## src/rtl/mem_arbiter.sv

```systemverilog
// Two-port round-robin arbiter for the single synchronous RAM port.
// Bounded bursts; one access per cycle; acks return two cycles after grant.
module mem_arbiter #(
  parameter int AW        = 16,
  parameter int DW        = 16,
  parameter int MAX_BURST = 4
) (
  input  logic          clk,
  input  logic          rst,
  input  logic          r0_req,
  input  logic          r0_we,
  input  logic [AW-1:0] r0_addr,
  input  logic [DW-1:0] r0_wdata,
  output logic          r0_gnt,
  output logic          r0_ack,
  output logic [DW-1:0] r0_rdata,
  input  logic          r1_req,
  input  logic          r1_we,
  input  logic [AW-1:0] r1_addr,
  input  logic [DW-1:0] r1_wdata,
  output logic          r1_gnt,
  output logic          r1_ack,
  output logic [DW-1:0] r1_rdata,
  output logic [AW-1:0] mem_addr,
  output logic          mem_wr,
  output logic [DW-1:0] mem_dout,
  input  logic [DW-1:0] mem_din,
  output logic          owner
);

  localparam int CW = $clog2(MAX_BURST + 1);

  typedef enum logic [1:0] {IDLE, OWN0, OWN1} state_t;

  state_t        state;
  logic [CW-1:0] burst_cnt;
  logic          last;

  logic          any_gnt;
  logic          gnt_port;
  logic          same_owner;
  logic          burst_open;

  logic          stage1_valid;
  logic          stage1_port;
  logic          ack_we;

  assign burst_open = (burst_cnt < CW'(MAX_BURST));

  always_comb begin
    r0_gnt = 1'b0;
    r1_gnt = 1'b0;
    case (state)
      IDLE: begin
        if (r0_req && r1_req) begin
          r0_gnt = last;
          r1_gnt = !last;
        end else begin
          r0_gnt = r0_req;
          r1_gnt = r1_req;
        end
      end
      OWN0: begin
        if (r0_req && (!r1_req || burst_open)) r0_gnt = 1'b1;
        else if (r1_req)                       r1_gnt = 1'b1;
      end
      OWN1: begin
        if (r1_req && (!r0_req || burst_open)) r1_gnt = 1'b1;
        else if (r0_req)                       r0_gnt = 1'b1;
      end
      default: ;
    endcase
  end

  assign any_gnt    = r0_gnt | r1_gnt;
  assign gnt_port   = r1_gnt;
  assign same_owner = (state == OWN0 && r0_gnt) || (state == OWN1 && r1_gnt);

  always_ff @(posedge clk or posedge rst) begin
    if (rst) begin
      state     <= IDLE;
      burst_cnt <= '0;
      last      <= 1'b1;
      owner     <= 1'b0;
    end else if (any_gnt) begin
      owner <= gnt_port;
      state <= gnt_port ? OWN1 : OWN0;
      if (same_owner) begin
        if (burst_open) burst_cnt <= burst_cnt + CW'(1);
      end else begin
        burst_cnt <= CW'(1);
        // Leaving an owned burst records who just had it; IDLE grants keep last.
        if (state != IDLE) last <= (state == OWN1);
      end
    end else if (state != IDLE) begin
      state <= IDLE;
      last  <= (state == OWN1);
    end
  end

  // Stage 1 drives the RAM; stage 2 is the ack cycle where read data arrives.
  always_ff @(posedge clk or posedge rst) begin
    if (rst) begin
      mem_addr     <= '0;
      mem_wr       <= 1'b0;
      mem_dout     <= '0;
      stage1_valid <= 1'b0;
      stage1_port  <= 1'b0;
      r0_ack       <= 1'b0;
      r1_ack       <= 1'b0;
      ack_we       <= 1'b0;
    end else begin
      stage1_valid <= any_gnt;
      stage1_port  <= gnt_port;
      mem_wr       <= any_gnt && (gnt_port ? r1_we : r0_we);
      if (any_gnt) begin
        mem_addr <= gnt_port ? r1_addr  : r0_addr;
        mem_dout <= gnt_port ? r1_wdata : r0_wdata;
      end
      r0_ack <= stage1_valid && !stage1_port;
      r1_ack <= stage1_valid &&  stage1_port;
      ack_we <= mem_wr;
    end
  end

  assign r0_rdata = (r0_ack && !ack_we) ? mem_din : '0;
  assign r1_rdata = (r1_ack && !ack_we) ? mem_din : '0;

endmodule

```

## config.mk

```make
export PLATFORM = ihp-sg13g2
export DESIGN_NAME = mem_arbiter
export DESIGN_NICKNAME = d
export VERILOG_FILES = /design/src/rtl/mem_arbiter.sv
export SDC_FILE = /design/constraint.sdc
export NUM_CORES = 1
export LEC_CHECK = 0
export BUFFER_PORTS_ARGS = -buffer_cell sg13g2_buf_2
export CAP_MARGIN = 20
export CORE_MARGIN = 18
export CORE_UTILIZATION = 36
export DETAILED_ROUTE_END_ITERATION = 16
export HOLD_SLACK_MARGIN = 0.08
export MAX_ROUTING_LAYER = Metal4
export PLACE_DENSITY_LB_ADDON = 0.2
export SLEW_MARGIN = 20
export SYNTH_ARGS = -nofsm -noshare
export SYNTH_HDL_FRONTEND = slang
export SYNTH_SLANG_ARGS = --single-unit
```

## constraint.sdc

```tcl
create_clock -name clk -period 1.55 [get_ports clk]
set_clock_uncertainty 0.1 [all_clocks]
set_input_delay 0 -clock clk [delete_from_list [all_inputs] [get_ports clk]]
set_output_delay 0 -clock clk [all_outputs]
set_load 0.02 [all_outputs]
```

==> metrics.txt, run 1 <==
run status=finished clean; port bufs=155; sequence of cells on the critical path=dlygate4sd3_1 -> buf_2 -> buf_1 -> nand3b_1 -> nand3_1 -> buf_4 -> o21ai_1 -> nand3_1 -> dlygate4sd3_1; mapped cell area=5140 um2; htree depth=3; worst path bufs/invs=5; worst setup margin=0.0827 ns; Clock Latency Late Sink=0.24 ns; Synth Register Bits=45; critical path's slowest cell=dlygate4sd3_1; syn_nets=452; Avg WL per Cell=24.3 um; Yosys top cell by area=dfrbpq_1; Rows=31; first-pass GRT wire length=23100 um; Slew Viols, Final=0; Setup TNS=0 ns; Worst Setup Start Kind=input port; clk slew on worst S/H paths=0.04 ns; Rel. slew slack=0.906; largest net degree at the start of global routing=9; Mapped Cells=366; Final setup violation count=0; worst path required time=1.57 ns; Worst-Margin Slew=0.237 ns; Slowest Stage Delay on Critical Path=0.38 ns; PD cells=588 nW/um2; min cycle time layout=1.47 ns; DP Worst Slack=0.256 ns; critical path data arrival time=1.48 ns; Area Overhead vs Synth=51.1%; vias in the first global route=3449; I/O Pins=156; Well-Tap Cells=0; Warnings, synthesis=1; synth cell count leaders=68 x nand3_1, 45 x dfrbpq_1, 43 x inv_1, 43 x o21ai_1, 37 x nand2_1; number of buffers created by CTS=9; Worst Path Class, Setup=input port to register; most frequent cell after synthesis=nand3_1; diode count=0; number of routed nets with antenna violations=0; global route overflow=0; Seq/Total Area, Yosys=0.429; DR iter-0 viols=211; GPL Wtd Cong=0.667; period utilization=0.947; All-Layer GR Usage=0.117; DRT Wirelength=15300 um; final hold vios=0; Critical Path End Type=register; DR vias=3464; clk buf depth=2; HP Class=input port to primary output; dpl hpwl=11700 um; DIE WIDTH=156 um; drt first pass iters=4; proportion of layout cells with a drive suffix above 1=0.278; Synth area leaders=dfrbpq_1 43%, nand3_1 12%, o21ai_1 7.6%; Worst Path Max Fanout=6; Starting Density=0.369; Final nets=714; Die ar.=24200 um2; Die Span Y=156 um; CTS Sinks=45; Max Freq=682 MHz; Yosys cell types=24; Syn Area/Cell=14.1 um2; vias per cell=5.51; max-fanout violation count=0; detailed-route DRC error count=0; CTS root buffer=buf_4; delay-heaviest family, CP=buffers and inverters; RSZ-0062 raised after global routing=false; post-synth top area share=0.429; max cap viols=0; TritonCTS clock tree=built; Static Leak=437 nW; Core Region=13900 um2; ys flop type=dfrbpq_1; Max IR drop VDD=8.20 mV; initial antenna violation count=0
per-layer routing:
layer / track usage / wire [um] / vias to the layer above
Metal4: 0.00305 / 791 / 0
Metal2: 0.220 / 7900 / 1546
Metal3: 0.126 / 6630 / 158
Metal5: - / 0 / -
Metal1: - / - / 1760
logic make-up after synthesis:
group,count (synthesis),share of synthesized area
DFF,45,0.429
xor gates and xnor gates,1,0.00282
buffers and inverters,77,0.149
AOI/OAI and AO/OA,53,0.0952
and+or+nand+nor,190,0.324
what timing repair did:
item,in CTS,in global routing
setup buffers,0,6
gates resized for setup,0,6
endpoints found under the setup margin,0,1
hold endpoints to repair,44,0
hold buffers,70,0
sequential cells by signal, indices dropped and copies added, names as in the netlist:
name          count
ack_we            1
burst_cnt         3
last              1
mem_addr         16
mem_dout         16
mem_wr            1
owner             1
r0_ack            1
r1_ack            1
stage1_port       1
stage1_valid      1
state             2
cell usage in the layout (no fill, tap or decap), types with 3 or more instances in the layout:
master,instances
nand2_1,37
and2_1,34
nor3_1,34
buf_4,11
dfrbpq_1,45
inv_1,46
nand3_1,68
a22oi_1,3
nor2b_1,5
o21ai_1,43
buf_2,160
buf_1,53
a21oi_1,6
dlygate4sd3_1,70
cell type report:
class / instances / area (um2)
fill: 828 / 6180
clock inverter: 3 / 16.3
inverter: 43 / 234
clock buffer: 9 / 131
sequential: 45 / 2200
timing repair buffer: 285 / 3010
multi-input combinational: 244 / 2180
final timing paths:
check	start	to	slack [ns]	cells after the start
setup / recovery	r0_req	mem_addr[5]	0.08	9
hold / removal	mem_din[11]	r0_rdata[11]	0.11	3
setup reg to reg	state[1]	mem_addr[5]	0.09	6
hold reg to reg	mem_wr	ack_we	0.12	0
max in group asynchronous	rst	mem_addr[9]	0.47	5
min in group asynchronous	rst	mem_addr[0]	0.43	3
power breakdown:
group          switching, mW  internal (mW)
clock                  0.261          0.219
combinational           1.03          0.788
sequential             0.158           2.11
total                   1.45           3.12
stage by stage:
step                      hold WS (ns)  power (mW)  instance area (um2)  utilization  instances
after floorplan               -0.00447        3.45                 5140            -        366
after global placement          0.0844        3.94                 6420        0.460        541
after detailed placement        0.0893        3.97                 6420        0.460        541
after CTS                        0.117        4.57                 7710        0.553        623
after global routing             0.125        4.84                 7770        0.557        629
final                            0.115        4.57                 7770        0.557        629
worst reg2reg max path, stage delays in order, from the launching register on:
cell	delay (ns)
dfrbpq_1	0.27
or2_1	0.13
o21ai_1	0.10
buf_1	0.15
o21ai_1	0.12
nand3_1	0.09
dlygate4sd3_1	0.38
Power figures use the tool's default switching activity.
==> inputs of run 2 (changes only) <==
ABC_AREA = 1   (was not set)
==> metrics.txt, run 2 <==
run status=finished clean; Yosys top cell by area=dfrbpq_1; diode count=0; Starting Density=0.370; global route overflow=0; Rows=29; synth cell count leaders=90 x nand2_1, 64 x nand2b_1, 45 x dfrbpq_1; DR vias=2872; post-synth top area share=0.486; Syn Area/Cell=13.8 um2; Rel. slew slack=0.911; DR iter-0 viols=159; proportion of layout cells with a drive suffix above 1=0.311; largest registers=mem_addr: 16 flops, mem_dout: 16 flops, burst_cnt: 3 flops; CTS Sinks=45; DP Worst Slack=0.0991 ns; Mapped Cells=329; clock group share of total power=0.081; vias per cell=4.90; All-Layer GR Usage=0.116; critical path depth in cells=12; Area Overhead vs Synth=61.6%; I/O Pins=156; syn_nets=415; CTS root buffer=buf_4; xor/xnor share of the synthesized area=0.00320; ys flop type=dfrbpq_1; Warnings, synthesis=1; max-fanout violation count=0; Worst-Margin Slew=0.222 ns; Sw Share=0.359; post-synthesis compound-gate area fraction=0.0200; Comb pwr share=0.474; Critical Path Most Common Cell=buf_1; Yosys cell types=18; initial antenna violation count=0; port bufs=155; Slowest Stage Delay on Critical Path=0.35 ns; Critical Path End Type=register; PD cells=796 nW/um2; dpl hpwl=9880 um; RSZ-0062 raised after global routing=false; DIE WIDTH=148 um; detailed-route DRC error count=0; mux cell area share after synthesis=0; Worst Path Class, Setup=input port to register; htree depth=3; worst path required time=1.56 ns; Flop pwr share=0.445; flop2flop setup slack=0.16 ns; period utilization=0.907; sequence of cells on the critical path=dlygate4sd3_1 -> buf_2 -> inv_1 -> o21ai_1 -> nand2_1 -> a21oi_2 -> buf_1 -> buf_1 -> buf_1 -> nand2b_1 -> nand3_1 -> nand2_1; final hold vios=0; Worst Setup Start Kind=input port; Net Switching=2.09 mW; Crit. Startpoint=r0_req; Static Leak=366 nW; fill count=680; clk slew on worst S/H paths=0.04 ns; max cap viols=0; Clock Latency Late Sink=0.23 ns; Seq/Total Area, Yosys=0.486; Well-Tap Cells=0; vias in the first global route=2946; TritonCTS clock tree=built; Max IR drop VDD=9.65 mV; Synth Register Bits=45; simple-gate area share of the yosys netlist=0.416; Slew Viols, Final=0; Max Freq=711 MHz; Avg WL per Cell=23.2 um; Die ar.=22000 um2; Core Region=12300 um2; drt first pass iters=4; reg2reg start=state[1]; RR Endpoint=mem_dout[8]; Final setup violation count=0; most frequent cells in the layout=163 x buf_2, 90 x nand2_1, 70 x dlygate4sd3_1; worst path bufs/invs=6; min cycle time layout=1.41 ns; Worst Path Max Fanout=7; largest net degree at the start of global routing=9; most frequent cell after synthesis=nand2_1; most common cell after layout, fill and taps aside=buf_2; number of routed nets with antenna violations=0; Final nets=671; GPL Wtd Cong=0.669; worst setup margin=0.144 ns; largest family of logic cells by synthesized area=simple AND/OR/NAND/NOR gates; delay-heaviest family, CP=buffers and inverters; first-pass GRT wire length=20200 um; crit path capture=mem_dout[8]; Synth area leaders=dfrbpq_1 49%, nand2_1 14%, nand2b_1 13%; number of buffers created by CTS=9; Die Span Y=148 um; Setup TNS=0 ns; mapped cell area=4540 um2; P_int=3.74 mW; HP Class=input port to primary output; DRT Wirelength=13600 um; critical path's slowest cell=dlygate4sd3_1; clk buf depth=2; r2r worst-path depth=10; critical path data arrival time=1.42 ns
==> run 2: metal layers <==
layer	vias to the layer above	routed length [um]	global-route usage
Metal2	1238	7290	0.221
Metal5	-	0	-
Metal1	1558	-	-
Metal3	76	5750	0.122
Metal4	0	564	0.00401
==> run 2: cell families after synthesis <==
kind of cell,Yosys count
AND/OR/NAND/NOR,232
flip-flops,45
AO/OA/AOI/OAI,9
buffers and inverters,42
XOR/XNOR,1
==> run 2: area by class of cell <==
cell class	count	area (um2)	area share
clock buffers	9	131	0.0178
clock inverters	3	16.3	0.00223
inverters	27	152	0.0208
multi-input cells	242	1990	0.272
flip-flops and latches	45	2200	0.301
repair buffers	260	2830	0.387
==> run 2: repair_timing <==
item                                    in CTS  in global routing
hold buffers                                70                  0
endpoints found under the setup margin       0                 12
hold endpoints to repair                    41                  0
resized for setup                            0                  4
setup buffers                                0                  0
==> run 2: worst min-delay path by stage <==
stage	start	endpoint	slack, ns	cells past startpoint
after floorplan	mem_din[0]	r0_rdata[0]	0.004	2
after global placement	r0_we	mem_wr	0.09	3
after detailed placement	r0_we	mem_wr	0.09	3
after CTS	mem_din[3]	r1_rdata[3]	0.13	4
after global routing	mem_din[7]	r0_rdata[7]	0.14	4
final	mem_din[7]	r1_rdata[7]	0.13	4
==> run 2: metrics by stage <==
step | power (mW) | hold slack, ns | std cells | instance area [um2] | utilization
after floorplan | 4.34 | 0.00370 | 329 | 4540 | -
after global placement | 5.20 | 0.0853 | 504 | 6030 | 0.492
after detailed placement | 5.26 | 0.0882 | 504 | 6030 | 0.492
after CTS | 5.85 | 0.125 | 586 | 7320 | 0.597
after global routing | 6.26 | 0.136 | 586 | 7330 | 0.598
final | 5.84 | 0.127 | 586 | 7330 | 0.598
==> run 2: power groups by stage <==
| stage | Clock (mW) | Sequential (mW) | Combinational, mW |
|---|---|---|---|
| 2_1_floorplan | 0 | 2.84 | 1.49 |
| 3_3_place_gp | 0 | 2.61 | 2.59 |
| 3_5_place_dp | 0 | 2.62 | 2.64 |
| 4_1_cts | 0.489 | 2.60 | 2.76 |
| 5_1_grt | 0.533 | 2.64 | 3.08 |
| 6_report | 0.471 | 2.60 | 2.77 |
==> run 2: worst register-to-register path, delay by kind of cell (launching register included) <==
kind                   cells  stage delay, ns
and+or+nand+nor            5            0.36
buffers and inverters      3            0.44
DFF                        1            0.22
AOI/OAI and AO/OA          2            0.14
==> inputs of run 3 (changes only) <==
PLACE_DENSITY_LB_ADDON = 0.15   (was 0.2)
==> metrics.txt, run 3 (synthesized netlist as in run 2, its figures left out) <==
Clock Latency Late Sink=0.23 ns; GPL Wtd Cong=0.654; DIE WIDTH=148 um; Worst-Margin Slew=0.249 ns; Worst Path Class, Setup=register to register; Avg WL per Cell=23.2 um; Core Region=12300 um2; first-pass GRT wire length=20500 um; final hold vios=0; min cycle time layout=1.38 ns; initial antenna violation count=0; Well-Tap Cells=0; Worst Path Max Fanout=8; drt first pass iters=4; max-fanout violation count=0; cell area after layout=7410 um2; Slew Viols, Final=0; Starting Density=0.370; Max Freq=725 MHz; Die Span Y=148 um; run status=finished clean; max cap viols=0; CTS Sinks=45; HP Class=register to register; most frequent cells in the layout=157 x buf_2, 90 x nand2_1, 70 x dlygate4sd3_1; dpl hpwl=10100 um; htree depth=3; detailed-route DRC error count=0; number of routed nets with antenna violations=0; worst path required time=1.57 ns; diode count=0; DRT Wirelength=13700 um; vias in the first global route=2921; Rows=29; I/O Pins=156; Rel. slew slack=0.901; Final setup violation count=0; Area Overhead vs Synth=63.4%; clk buf depth=2; most common cell after layout, fill and taps aside=buf_2; Static Leak=363 nW; largest net degree at the start of global routing=9; Final nets=673; DR vias=2904; RSZ-0062 raised after global routing=false; proportion of layout cells with a drive suffix above 1=0.311; Max IR drop VDD=9.70 mV; flop2flop setup slack=0.17 ns; critical path data arrival time=1.40 ns; DR iter-0 viols=147; period utilization=0.890; Final Util=0.605; dpl cell area=6090 um2; number of buffers created by CTS=9; Die ar.=22000 um2; largest registers=mem_addr: 16 flops, mem_dout: 16 flops, burst_cnt: 3 flops; TritonCTS clock tree=built; global route overflow=0; vias per cell=4.94; Worst Setup Start Kind=register; PD cells=810 nW/um2; CTS root buffer=buf_4; clk slew on worst S/H paths=0.05 ns; All-Layer GR Usage=0.118; Critical Path End Type=register; port bufs=155
run 3: cell count changes in the layout (fill, tap and decap cells not counted):
cell and change:
a21oi_2 +1, buf_2 -6, buf_1 +2, buf_8 +3, a21oi_1 -1, buf_4 +3
run 3: path summary, 6_finish.rpt:
kind	startpoint	to	cells after the start
max	state[0]	mem_addr[8]	12
max in group asynchronous	rst	mem_dout[8]	5
min	mem_wr	ack_we	0
min in group asynchronous	rst	mem_addr[4]	3
min reg2reg	mem_wr	ack_we	0
max reg2reg	state[0]	mem_addr[8]	12
run 3: where the power goes:
group	internal, mW	switching (mW)	total [mW]
Combinational	1.25	1.67	2.92
Sequential	2.41	0.191	2.60
Clock	0.219	0.260	0.480
Total	3.88	2.12	6.00
run 3: worst max-delay path, stage by stage, from the launching register on:
cell	delay, ns
dfrbpq_1	0.21
inv_1	0.05
nor2_1	0.09
nand3_1	0.13
inv_1	0.07
a21oi_2	0.06
nand2_2	0.05
buf_4	0.12
buf_8	0.08
buf_4	0.11
buf_8	0.09
nand3_1	0.07
nand2_1	0.04
run 3: cell type report:
type                            count  area (um2)
Timing Repair Buffer              262        2910
Multi-Input combinational cell    242        2000
Sequential cell                    45        2200
Clock inverter                      3        16.3
Inverter                           27         152
Clock buffer                        9         131
Fill cell                         668        4850
run 3: per-layer routing:
metal | global-route usage | vias to the layer above | wire, um
Metal5 | - | - | 0
Metal4 | 0 | 0 | 409
Metal3 | 0.126 | 75 | 5830
Metal2 | 0.225 | 1273 | 7420
Metal1 | - | 1556 | -
run 3: repair_timing:
action	CTS	global route
setup buffers	0	2
pin swaps	0	2
hold buffers	70	0
resized for setup	1	2
hold endpoints to repair	42	0
setup endpoints to repair	9	14
run 3: per-stage QoR:
step                      total power, mW  TNS (ns)  instances  setup slack, ns  hold WS (ns)
after floorplan                      4.34         0        329            0.454       0.00370
after global placement               5.35         0        503            0.180        0.0978
after detailed placement             5.39   -0.0626        504          -0.0197        0.0972
after CTS                            6.00         0        586           0.0397         0.118
after global routing                 6.46         0        588           0.0167         0.128
final                                6.00         0        588            0.170         0.113
